## src/rtl/register_file_pkg.sv

```systemverilog
// register_file_pkg
// Shared definitions for the multiport register file: the clear-sweep state
// encoding and the register-count derivation from the address width.
package register_file_pkg;

  typedef enum logic [1:0] {
    IDLE  = 2'd0,
    SWEEP = 2'd1,
    DONE  = 2'd2
  } clear_state_e;

  function automatic int num_regs(input int addr_width);
    return 1 << addr_width;
  endfunction

endpackage

```

## src/rtl/register_file_clear_fsm.sv

```systemverilog
// register_file_clear_fsm
// Sequencer that zeroes the register array one entry per cycle on request.
//   clk_i            clock, rising edge
//   rst_ni           synchronous active-low reset
//   clear_request_i  start a sweep (only honoured in IDLE)
//   write_enable_i   write strobe from writeback, used to flag refused writes
//   clear_busy_o     sweep in progress
//   clear_done_o     one-cycle pulse after the last entry is cleared
//   write_dropped_o  write refused because a sweep is active
//   clear_en_o       per-entry clear strobe for the array
//   clear_idx_o      entry cleared at the next edge while clear_en_o is high
//
// state | meaning
// IDLE  | waiting for clear_request_i
// SWEEP | clearing entry idx_q each cycle, writes refused
// DONE  | sweep finished, clear_done_o pulses, writes accepted
module register_file_clear_fsm
  import register_file_pkg::*;
#(
  parameter int ADDR_WIDTH = 2
) (
  input  logic                  clk_i,
  input  logic                  rst_ni,
  input  logic                  clear_request_i,
  input  logic                  write_enable_i,
  output logic                  clear_busy_o,
  output logic                  clear_done_o,
  output logic                  write_dropped_o,
  output logic                  clear_en_o,
  output logic [ADDR_WIDTH-1:0] clear_idx_o
);

  localparam logic [ADDR_WIDTH-1:0] LastIdx = {ADDR_WIDTH{1'b1}};

  clear_state_e          state_q, state_d;
  logic [ADDR_WIDTH-1:0] idx_q, idx_d;

  always_comb begin
    state_d = state_q;
    idx_d   = idx_q;
    case (state_q)
      IDLE: begin
        if (clear_request_i) begin
          state_d = SWEEP;
          idx_d   = '0;
        end
      end
      SWEEP: begin
        idx_d = idx_q + ADDR_WIDTH'(1);
        if (idx_q == LastIdx) begin
          state_d = DONE;
          idx_d   = '0;
        end
      end
      DONE:    state_d = IDLE;
      default: state_d = IDLE;
    endcase
  end

  always_ff @(posedge clk_i) begin
    if (!rst_ni) begin
      state_q <= IDLE;
      idx_q   <= '0;
    end else begin
      state_q <= state_d;
      idx_q   <= idx_d;
    end
  end

  assign clear_busy_o    = (state_q == SWEEP);
  assign clear_done_o    = (state_q == DONE);
  assign write_dropped_o = write_enable_i && clear_busy_o;
  assign clear_en_o      = clear_busy_o;
  assign clear_idx_o     = idx_q;

endmodule

```

## src/rtl/register_file_multiport.sv

```systemverilog
// register_file_multiport
// Parametrised register file with N combinational read ports, one write port,
// optional hardwired-zero register 0, optional write-to-read bypass and a
// run-time clear sweep.
//   clock, reset_n       clock and synchronous active-low reset
//   read_register_ports  packed read addresses, port p at [p*ADDR_WIDTH +: ADDR_WIDTH]
//   read_data_ports      packed read data, port p at [p*DATA_WIDTH +: DATA_WIDTH]
//   write_register/data/enable  writeback port
//   clear_request        start a clear sweep
//   clear_busy, clear_done, write_dropped  sweep status
module register_file_multiport
  import register_file_pkg::*;
#(
  parameter int DATA_WIDTH     = 32,
  parameter int ADDR_WIDTH     = 2,
  parameter int NUM_READ_PORTS = 2,
  parameter int ZERO_REG       = 1,
  parameter int BYPASS         = 1
) (
  input  logic                                 clock,
  input  logic                                 reset_n,
  input  logic [NUM_READ_PORTS*ADDR_WIDTH-1:0] read_register_ports,
  output logic [NUM_READ_PORTS*DATA_WIDTH-1:0] read_data_ports,
  input  logic [ADDR_WIDTH-1:0]                write_register,
  input  logic [DATA_WIDTH-1:0]                write_data,
  input  logic                                 write_enable,
  input  logic                                 clear_request,
  output logic                                 clear_busy,
  output logic                                 clear_done,
  output logic                                 write_dropped
);

  localparam int NumRegs = num_regs(ADDR_WIDTH);

  logic [DATA_WIDTH-1:0] regs_q [NumRegs];
  logic                  clear_en;
  logic [ADDR_WIDTH-1:0] clear_idx;
  logic                  wr_accept;

  register_file_clear_fsm #(
    .ADDR_WIDTH(ADDR_WIDTH)
  ) u_clear_fsm (
    .clk_i          (clock),
    .rst_ni         (reset_n),
    .clear_request_i(clear_request),
    .write_enable_i (write_enable),
    .clear_busy_o   (clear_busy),
    .clear_done_o   (clear_done),
    .write_dropped_o(write_dropped),
    .clear_en_o     (clear_en),
    .clear_idx_o    (clear_idx)
  );

  // Protected register 0 never accepts a write, so it is never bypassed either.
  assign wr_accept = write_enable && !clear_busy &&
                     !((ZERO_REG != 0) && (write_register == '0));

  // Sweep and accepted write are mutually exclusive (writes refused while busy).
  always_ff @(posedge clock) begin
    if (!reset_n) begin
      for (int i = 0; i < NumRegs; i++) regs_q[i] <= '0;
    end else if (clear_en) begin
      regs_q[clear_idx] <= '0;
    end else if (wr_accept) begin
      regs_q[write_register] <= write_data;
    end
  end

  for (genvar p = 0; p < NUM_READ_PORTS; p++) begin : g_rd
    logic [ADDR_WIDTH-1:0] addr;
    logic [DATA_WIDTH-1:0] data;

    assign addr = read_register_ports[p*ADDR_WIDTH +: ADDR_WIDTH];

    always_comb begin
      data = regs_q[addr];
      if ((BYPASS != 0) && wr_accept && (write_register == addr)) data = write_data;
      if ((ZERO_REG != 0) && (addr == '0)) data = '0;
    end

    assign read_data_ports[p*DATA_WIDTH +: DATA_WIDTH] = data;
  end

endmodule

```

## config.mk

```make
export PLATFORM = asap7
export DESIGN_NAME = register_file_multiport
export DESIGN_NICKNAME = d
export VERILOG_FILES = /design/src/rtl/register_file_pkg.sv /design/src/rtl/register_file_clear_fsm.sv /design/src/rtl/register_file_multiport.sv
export SDC_FILE = /design/constraint.sdc
export NUM_CORES = 1
export LEC_CHECK = 0
export CORE_UTILIZATION = 31
export CORNER = TC
export DETAILED_ROUTE_END_ITERATION = 7
export DONT_BUFFER_PORTS = 1
export PLACE_DENSITY = 0.56
export SLEW_MARGIN = 0
export SYNTH_ARGS = -nofsm -noshare
export SYNTH_HDL_FRONTEND = slang
export SYNTH_SLANG_ARGS = --single-unit
export TNS_END_PERCENT = 20
```

## constraint.sdc

```tcl
# times in ps, capacitances in fF
create_clock -name clock -period 290 [get_ports clock]
set_input_delay 0 -clock clock [delete_from_list [all_inputs] [get_ports clock]]
set_output_delay 0 -clock clock [all_outputs]
set_load 10 [all_outputs]
```

Yosys cells after proc, flatten, opt, wreduce, memory -nomap -nowiden:

Memory sizes are Yosys's and may differ from the RTL's.
Cells that the tools add are included.

* flip-flop bits (word level): 4
* bits in writable memories: 128
* input bits: 42
* output and inout port bits: 67
* logic and storage cells: 51
* memories: 1

* add/sub/neg operators: 1
* equal/unequal tests: 7
* muxes and demuxes: 24
* reduce and logical (&&, ||, !) cells: 16

Memory list
* regs_q: words 4, bits a word 32, rd ports 2, clocked after memory_dff 0, write ports 4, line register_file_multiport.sv:35 `logic [DATA_WIDTH-1:0] regs_q [NumRegs];`

Operators by type and width (count)
* $mux W32: 6
* $reduce_or A32 Y1: 2
* $mux W2: 6
* $mux W1: 10
* $logic_not A2 Y1: 4
* $pmux W2 S2: 2
* $logic_and A1 B1 Y1: 5
* $eq A2 B2 Y1: 2
* $eq A2 B2 Y1 const B: 2
* $reduce_and A2 Y1: 2
* $add A2 B1 Y2 const B: 1
* $eq A2 B1 Y1 const B: 1
* $logic_not A1 Y1: 2
* $ne A2 B1 Y1 const B: 1
* $ne A2 B2 Y1 const B: 1
* $reduce_bool A2 Y1: 1

Logic depth before layout (Yosys ltp):

Gate-level depths: netlist of the first run.

* depth after elaboration: 10
* gate-level depth with buffers: 8
* mapped depth without buffers: 5

Hierarchy:

From an unflattened synthesis of the first run, not the netlist that was laid out.

* cells, all modules: 1053
* area, all modules: 123.157 µm²

By module, submodules not included
* register_file_multiport: times used 1, cells each 1030, area an instance 120.329 µm², seq. area each 37.325 µm²
* register_file_clear_fsm: times used 1, cells each 23, area an instance 2.829 µm², seq. area each 1.166 µm²

Worst setup path before layout of the first run:

OpenSTA, ideal clock, no wires.

* kind: reg2reg
* from: reg u_clear_fsm.state_q[0]
* to: mem regs_q[3][10]
* setup time: 21.2 ps
* arrival time: 288.8 ps
* data required time: 268.8 ps
* setup slack: -20.0 ps
* stages on the path, launching flop included: 8
* cell sequence: DFFHQNx1 -> INVx1 -> AND2x2 -> OA211x2 -> BUFx2 -> BUFx2 -> AOI21x1 -> AOI21x1

RTL lines
* start: declaration: line register_file_clear_fsm.sv:35 `clear_state_e state_q, state_d;`
* start signal: assignment: line register_file_clear_fsm.sv:65 `state_q <= state_d;`
* end: declaration: line register_file_multiport.sv:35

Final worst setup path of the first run:

* from: reg u_clear_fsm.state_q[1]
* to: out read_data_ports[9]

* cells in the longest elaborated chain, start to end: 7

Ends and longest elaborated chain
* $eq A2 B1 Y1: line register_file_clear_fsm.sv:70 `assign clear_busy_o = (state_q == SWEEP);`
* $logic_not A1 Y1: line register_file_multiport.sv:55 `assign wr_accept = write_enable && !clear_busy &&`
* $logic_and A1 B1 Y1 (2 in series): line register_file_multiport.sv:55
* $logic_and A1 B1 Y1: line register_file_multiport.sv:77 `if ((BYPASS != 0) && wr_accept && (write_register == addr)) data = write_data;`
* $mux W32: line register_file_multiport.sv:77
* $mux W32: line register_file_multiport.sv:78 `if ((ZERO_REG != 0) && (addr == '0)) data = '0;`
* end: declaration: line register_file_multiport.sv:23 `output logic [NUM_READ_PORTS*DATA_WIDTH-1:0] read_data_ports,`

Every way passes these cells.

==> flow_summary.json, run 1 <==
{
  "status": "complete, but fails checks",
  "violations": "negative setup slack",
  "io_buffers": 0,
  "cts_max_level": 3,
  "synth-main-ff-cell": "DFFHQNx1",
  "finalMaxSlewViolations": 0,
  "first_pass_iters": 4,
  "netlist_area_um2": 104,
  "nets": 1040,
  "drtAntennaViolNets": 0,
  "place_ws_ps": 17.2,
  "vias_per_cell": 7.71,
  "p_seq_frac": 0.412,
  "worstSetupPathType": "reg -> out",
  "path_common_cell": "OA21x2",
  "die_height_um": 20.3,
  "fillers": 1641,
  "syn_avg_cell_area_um2": 0.118,
  "finalSetupTns_ps": -1221,
  "drc": 0,
  "synth.net_count": 922,
  "synth_top_area_frac": 0.281,
  "ys_types": 25,
  "p_int_w": 0.000685,
  "rsz0062_at_grt": "yes",
  "fin_skew_ps": 5.31,
  "hold_path.class": "in -> reg",
  "wl_per_cell_um": 2.62,
  "vias": 8756,
  "synthArstFlopShare": 0,
  "setup_viol": 64,
  "num_rows": 67,
  "register_area_um2": 29.2,
  "min_period_ps": 312,
  "insertion_delay_ps": 69,
  "cp_max_fo": 24,
  "cts_buffers": 9,
  "p_sw_w": 0.000401,
  "dpl.hpwl_um": 1710,
  "cts_tree": "built",
  "grt_pass1_vias": 7839,
  "die_x_um": 20.3,
  "hold_viol": 0,
  "p_comb_frac": 0.341,
  "tightest_slew_ps": 138,
  "slowest_delay_ps": 62,
  "synth_commonest_cells": "OA21x2 (198), DFFHQNx1 (100), BUFx2 (81)",
  "area_growth_pct": 15.5,
  "holdWs_ps": 3.02,
  "critPathBufInv": 2,
  "numClockSinks": 100,
  "worstSetupEndpointType": "output pin",
  "irDropWorstVdd_uv": 2070,
  "synth_most_common_cell": "OA21x2",
  "layout_setup_ws_ps": -22.2,
  "required_ps": 290,
  "wirelength_um": 2980,
  "maxCapViolations": 0,
  "clockBufferDepth": 2,
  "root_buffer": "BUFx4",
  "die_area_um2": 411,
  "p_leak_nw": 114,
  "synth_cells": 880,
  "p_clk_frac": 0.247,
  "initial_utilization": 0.314,
  "slew-limit-headroom": 0.568,
  "diodes": 0,
  "cellPowerDensity_nw_per_um2": 9080,
  "ys.warnings.count": 1,
  "ys_ff_latch": 100,
  "seq_area_frac_synth": 0.281,
  "swShare": 0.369,
  "yosys.area.top_type": "DFFHQNx1",
  "clkTransAtPathRegs_ps": 34,
  "crit_arrival_ps": 312,
  "crit_chain": "INVx2, OA21x2, OA21x2, BUFx12f, OA21x2, OA21x2",
  "path_delay_family": "compound AO/OA/AOI/OAI gates",
  "core_area_um2": 330,
  "drt_iter0_markers": 129,
  "cp_slowest_cell": "DFFHQNx1",
  "timing.final.crit_share": 1.08,
  "place.gp.congestion": 0.536,
  "drive_above_1_share": 0.581,
  "grt_pass1_wl_um": 4400,
  "clock.fmax_mhz": 3200,
  "grt_use_total": 0.0856,
  "num_io_pins": 109,
  "grt_max_degree": 99,
  "synthTopCellsByArea": "DFFHQNx1 (28%), OA21x2 (20%), OA22x2 (9.0%), AOI21x1 (7.2%), AND4x1 (6.5%)",
  "gr-total-overflow": 0,
  "multi_input_area_um2": 64.3,
  "cp-start-kind": "flip-flop"
}
==> layout by cell type (no fill, tap or decap), types with 3 or more instances in the layout <==
cell type    n
OA21x2     198
BUFx2      161
INVx6        3
BUFx4       10
AOI21x1     64
NAND2x1     65
INVx1       72
AND2x2      67
DFFHQNx1   100
AND4x1      66
AO21x1      36
AND3x1       7
BUFx6f      18
BUFx3       15
OA22x2      64
AO21x2      31
==> kinds of logic after synthesis <==
| family | after synthesis | share of synthesized area |
|---|---|---|
| buf+inv | 165 | 0.0982 |
| xor+xnor | 2 | 0.00310 |
| simple gates | 211 | 0.188 |
| flops | 100 | 0.281 |
| compound gates | 402 | 0.429 |
==> area by class of cell <==
cell class                 count  area share
tap                          134      0.0327
inverter                      73      0.0268
clock buffer                  10      0.0113
multi-input combinational    615       0.538
clock inverter                 5     0.00878
sequential                   100       0.244
timing repair buffer         199       0.139
==> worst reg2reg max path: stages, from the launching register on <==
cell and delay [ps]:
DFFHQNx1 62, INVx2 13, BUFx3 20, OA211x2 38, AO32x2 47, BUFx6f 28
AND4x1 37, BUFx2 19, AO21x1 14
==> registers in the layout (all words and copies together) (netlist names) <==
signal and count:
regs_q 96, u_clear_fsm.clear_idx_o 2, u_clear_fsm.state_q 2
==> path summary, 6_finish.rpt <==
path,from,end,slack (ps),cells after the start
setup reg to reg,u_clear_fsm.state_q[1],regs_q[1][28],6,8
hold reg to reg,regs_q[3][20],regs_q[3][20],59,1
hold / removal,write_data[27],regs_q[3][27],3,6
setup / recovery,u_clear_fsm.state_q[1],read_data_ports[9],-22,6
==> per-layer routing <==
layer | wire length (um) | global-route usage | vias up
M3 | 1420 | 0.174 | 524
M5 | 71 | 0.0154 | 0
M2 | 1190 | 0.197 | 4825
M4 | 294 | 0.0280 | 76
M6 | 0 | 0 | 0
M1 | - | - | 3331
M7 | 0 | 0 | -
==> through the flow <==
step	util	std cells	total power (W)	area, um2
floorplan	-	880	0.000777	104
global placement	0.316	956	0.000782	104
detailed placement	0.316	956	0.000783	104
CTS	0.361	1130	0.00109	119
global route	0.362	1136	0.00111	120
finish	0.362	1136	0.00109	120
==> what timing repair did <==
action,in CTS,in global routing
endpoints found under the hold margin,100,9
cloned,1,0
pin swaps,2,6
hold buffers,156,6
setup endpoints to repair,64,101
setup buffers,2,0
==> power groups by stage <==
stage                     clock network [W]  registers [W]  logic (W)
after global routing               0.000283       0.000448   0.000383
after global placement                    0       0.000465   0.000316
after detailed placement                  0       0.000466   0.000317
after CTS                          0.000272       0.000447   0.000369
after floorplan                           0       0.000464   0.000313
final                              0.000269       0.000447   0.000370
Power figures use the tool's default switching activity.
==> run 2, diff against run 1 <==
--- a/config.mk
+++ b/config.mk
@@ -5,11 +5,11 @@
 export SDC_FILE = /design/constraint.sdc
 export NUM_CORES = 1
 export LEC_CHECK = 0
-export CORE_UTILIZATION = 31
+export CORE_UTILIZATION = 64
 export CORNER = TC
 export DETAILED_ROUTE_END_ITERATION = 7
 export DONT_BUFFER_PORTS = 1
-export PLACE_DENSITY = 0.56
+export PLACE_DENSITY = 0.91
 export SLEW_MARGIN = 0
 export SYNTH_ARGS = -nofsm -noshare
 export SYNTH_HDL_FRONTEND = slang
==> run 2 against run 1 <==
- the flow still finishes with violations (negative setup slack)
- combinational power shrank 3%
- fmax increased by 0.50%
- via count shrank 0.47%
- count of clock-buffer cells in the layout is 3 higher
- worst setup slack better by 1.6 ps
- total power shrank 5.7%
- first-iteration DRC count grew 59%
- non-clock buffer count fell by 24
- hold slack better by 1.7 ps
- critical path type unchanged
- highest routed layer unchanged
==> flow_summary.json, run 2 (synthesis gave the netlist of run 1 again) <==
{
  "cellPowerDensity_nw_per_um2": 8850,
  "violations": "negative setup slack",
  "num_rows": 46,
  "place.gp.congestion": 0.579,
  "vias": 8715,
  "worstSetupPathType": "reg -> out",
  "min_period_ps": 311,
  "root_buffer": "BUFx4",
  "cts_buffers": 9,
  "cts_max_level": 3,
  "clkTransAtPathRegs_ps": 27,
  "timing.final.crit_share": 1.07,
  "core_area_um2": 158,
  "slew-limit-headroom": 0.170,
  "num_io_pins": 109,
  "drtAntennaViolNets": 0,
  "drt_iter0_markers": 205,
  "cp_max_fo": 23,
  "layout_common_cells": "OA21x2 (198), BUFx2 (139), DFFHQNx1 (100), INVx1 (72), AND2x2 (67)",
  "diodes": 0,
  "finalNonFillerCells": 1069,
  "setup_viol": 96,
  "final_common_cell": "OA21x2",
  "largest-register": "regs_q",
  "rsz0062_at_grt": "yes",
  "layout_setup_ws_ps": -20.6,
  "clock.fmax_mhz": 3220,
  "die_x_um": 14.7,
  "drc": 0,
  "p_leak_nw": 112,
  "io_buffers": 0,
  "area_growth_pct": 11.6,
  "largest_reg_flops": 96,
  "fin_skew_ps": 4.28,
  "status": "complete, but fails checks",
  "grt_pass1_wl_um": 3990,
  "grt_max_degree": 99,
  "maxCapViolations": 0,
  "crit_arrival_ps": 311,
  "grt_pass1_vias": 8126,
  "die_area_um2": 217,
  "initial_utilization": 0.657,
  "tightest_slew_ps": 266,
  "dpl.hpwl_um": 1460,
  "vias_per_cell": 8.15,
  "dpl.cell_count": 911,
  "hold_path.class": "in -> reg",
  "gr-total-overflow": 0,
  "hold_viol": 0,
  "grt_use_total": 0.143,
  "wl_per_cell_um": 2.37,
  "cp-start-kind": "flip-flop",
  "worstSetupEndpointType": "output pin",
  "numClockSinks": 100,
  "finalSetupTns_ps": -1141,
  "wirelength_um": 2540,
  "first_pass_iters": 4,
  "place_ws_ps": 10.4,
  "insertion_delay_ps": 66,
  "cts_tree": "built",
  "irDropWorstVdd_uv": 3010,
  "finalMaxSlewViolations": 0,
  "die_height_um": 14.7,
  "required_ps": 290,
  "drive_above_1_share": 0.569,
  "clockBufferDepth": 2,
  "nets": 1016
}
## run 2: per-stage QoR
step	hold WS [ps]	total power [W]	utilization	area, um2
after CTS	2.21	0.00102	0.730	115
after global placement	7.43	0.000772	0.651	103
after global routing	2.30	0.00105	0.734	116
after floorplan	6.96	0.000777	-	104
after detailed placement	7.96	0.000774	0.651	103
final	4.72	0.00102	0.734	116
## run 2: worst paths after layout
path	startpoint	end	slack, ps	depth (start not counted)
worst max register to register	u_clear_fsm.state_q[1]	regs_q[1][13]	-9	8
worst min-delay path	write_data[29]	regs_q[1][29]	5	5
worst min register to register	regs_q[3][11]	regs_q[3][11]	60	1
worst max-delay path	u_clear_fsm.state_q[1]	read_data_ports[33]	-21	6
## run 2: layout make-up
type	instances	area (um2)
multi-input combinational	615	64.4
fill	674	41.9
sequential	100	29.2
timing repair buffer	175	14.8
inverter	73	3.21
tap	92	2.68
clock buffer	13	1.34
clock inverter	1	0.102
## run 2: metal layers
layer  GRT usage  routed length, um  vias up
M7             0                  0        -
M6             0                  0        0
M5        0.0469                116        0
M4        0.0454                456      116
M3         0.291               1230      875
M2         0.314                730     4442
M1             -                  -     3282
## run 2: worst max-delay path, stage by stage (launching register included)
cell	delay, ps
DFFHQNx1	61
INVx2	13
OA21x2	33
AO21x1	28
BUFx6f	30
OA22x2	29
OA21x2	42
## run 2: what timing repair did
action	in CTS	in global routing
setup buffers	5	2
hold buffers	135	0
gates cloned	1	1
setup endpoints to repair	64	108
resized for setup	16	13
hold endpoints to repair	100	0
pin swaps	0	19
## run 2: power by group
group          total [W]  internal (W)  leakage [nW]  switching [W]
Clock           0.000216     0.0000831          1.71       0.000133
Combinational   0.000359      0.000146          88.3       0.000213
Sequential      0.000449      0.000429          22.3      0.0000204
Total            0.00102      0.000658           112       0.000366
==> run 3, diff against run 2 <==
==> constraint.sdc (replaced) <==
# times in ps, capacitances in fF
create_clock -name clock -period 320 [get_ports clock]
set_input_delay 0 -clock clock [delete_from_list [all_inputs] [get_ports clock]]
set_output_delay 0 -clock clock [all_outputs]
set_load 0.5 [all_outputs]
==> run 3 against run 2 <==
- sequential share of layout area fell by 0.95 points
- critical path type is now reg -> reg
- combinational power fell by 27%
- final cell count rose by 6.3%
- sequential power fell by 9.4%
- routed wire length rose by 13%
- via count rose by 8.6%
- die area did not move
- clock skew rose by 0.17 ps
- the run now ends clean
- worst setup slack improved by 21 ps
==> flow_summary.json, run 3 (synthesis gave the netlist of run 1 again) <==
{
  "crit_arrival_ps": 378,
  "multi_input_area_um2": 64.5,
  "hold_viol": 0,
  "reg2reg_from": "u_clear_fsm.state_q[0]",
  "die_area_um2": 217,
  "clockBufferDepth": 2,
  "reg2reg_depth": 9,
  "dpl.cell_count": 901,
  "num_io_pins": 109,
  "hold_path.class": "in -> reg",
  "vias_per_cell": 8.33,
  "diodes": 0,
  "wirelength_um": 2870,
  "layout_common_cells": "BUFx2 (209), OA21x2 (198), DFFHQNx1 (100), INVx1 (72), AND2x2 (68)",
  "num_rows": 46,
  "area_growth_pct": 16.0,
  "fillers": 597,
  "finalSetupTns_ps": 0,
  "largest_reg_flops": 96,
  "place.gp.congestion": 0.555,
  "drc": 0,
  "finalNonFillerCells": 1136,
  "nets": 1081,
  "finalMaxSlewViolations": 0,
  "drive_above_1_share": 0.596,
  "status": "finished, final reports clean",
  "ff2ff_setup_slack_ps": 0.8,
  "r2r-end": "regs_q[1][5]",
  "largest-register": "regs_q",
  "wl_per_cell_um": 2.52,
  "register_area_um2": 29.2,
  "insertion_delay_ps": 68,
  "p_leak_nw": 116,
  "initial_utilization": 0.657,
  "core_area_um2": 158,
  "post-route-util": 0.762,
  "cts_buffers": 9,
  "drtAntennaViolNets": 0,
  "first_pass_iters": 4,
  "setup_viol": 0,
  "fin_skew_ps": 4.45,
  "cp_max_fo": 32,
  "die_height_um": 14.7,
  "place_ws_ps": 22.9,
  "clock.fmax_mhz": 3130,
  "cts_max_level": 3,
  "drt_iter0_markers": 284,
  "grt_use_total": 0.154,
  "required_ps": 378,
  "slew-limit-headroom": 0.161,
  "grt_pass1_wl_um": 4230,
  "cp-start-kind": "flip-flop",
  "cts_tree": "built",
  "root_buffer": "BUFx4",
  "clkTransAtPathRegs_ps": 32,
  "cellPowerDensity_nw_per_um2": 7490,
  "layout_setup_ws_ps": 0.772,
  "crit_start": "u_clear_fsm.state_q[0]",
  "worstSetupPathType": "reg -> reg",
  "maxCapViolations": 0,
  "grt_max_degree": 99,
  "dpl.hpwl_um": 1450,
  "slowest_delay_ps": 59,
  "grt_pass1_vias": 8379,
  "die_x_um": 14.7,
  "gr-total-overflow": 0,
  "worstSetupEndpointType": "flip-flop",
  "crit_chain": "BUFx3, INVx1, AND2x2, AO32x2, BUFx10, AND4x1, BUFx2, AO21x1, BUFx2",
  "numClockSinks": 100,
  "min_period_ps": 319,
  "cp_slowest_cell": "DFFHQNx1",
  "path_common_cell": "BUFx2",
  "irDropWorstVdd_uv": 2970,
  "tightest_slew_ps": 268,
  "final_common_cell": "BUFx2",
  "vias": 9468,
  "endpoint": "regs_q[1][5]",
  "io_buffers": 0,
  "timing.final.crit_share": 0.998
}
==> run 3: cell types whose count changed in the layout (fill, tap and decap cells not counted), sizes merged <==
cell / change
BUF: +62
INV: +3
OAI21: +2
==> run 3: cell type report <==
class                      count  share of cell area
timing repair buffer         238               0.156
sequential                   100               0.243
tap                           92              0.0223
clock inverter                 4             0.00291
inverter                      73              0.0267
clock buffer                  12              0.0129
multi-input combinational    617               0.537
==> run 3: worst min path at each step <==
stage / startpoint / endpoint / cells past startpoint
floorplan: write_data[0] / regs_q[3][0] / 2
global placement: write_data[0] / regs_q[3][0] / 2
detailed placement: write_data[7] / regs_q[3][7] / 2
CTS: write_data[18] / regs_q[2][18] / 3
global route: write_data[23] / regs_q[3][23] / 6
finish: write_data[14] / regs_q[3][14] / 6
==> run 3: what timing repair did <==
action	in CTS	in global routing
cloned	2	0
hold buffers	186	22
endpoints found under the hold margin	100	28
setup buffers	7	2
endpoints found under the setup margin	64	82
resized for setup	1	11
pin swaps	18	1
==> run 3: where the power goes <==
| part | internal [W] | switching (W) |
|---|---|---|
| Combinational | 0.000143 | 0.000119 |
| Clock | 0.0000973 | 0.000134 |
| Sequential | 0.000388 | 0.0000185 |
| Total | 0.000629 | 0.000271 |
==> run 3: critical path, delay by kind of cell (launching register included) <==
| family | cells | cell delay [ps] |
|---|---|---|
| buffers and inverters | 5 | 118 |
| AND/OR/NAND/NOR | 2 | 67 |
| flip-flops | 1 | 59 |
| AO/OA/AOI/OAI | 2 | 53 |
==> run 3: per-stage QoR <==
step	cell area (um2)	hold slack (ps)	total power, W
detailed placement	101	7.88	0.000613
global route	120	0.327	0.000917
global placement	101	7.44	0.000611
floorplan	104	6.96	0.000619
CTS	118	-32.9	0.000882
finish	120	1.79	0.000900
==> run 3: metal layers <==
metal	routed length, um	vias to the layer above	GRT usage	part of all wire
M1	-	3418	-	-
M2	806	4810	0.332	0.28
M3	1390	1083	0.319	0.49
M4	544	157	0.0491	0.19
M5	123	0	0.0477	0.043
M6	0	0	0	0
M7	0	-	0	0
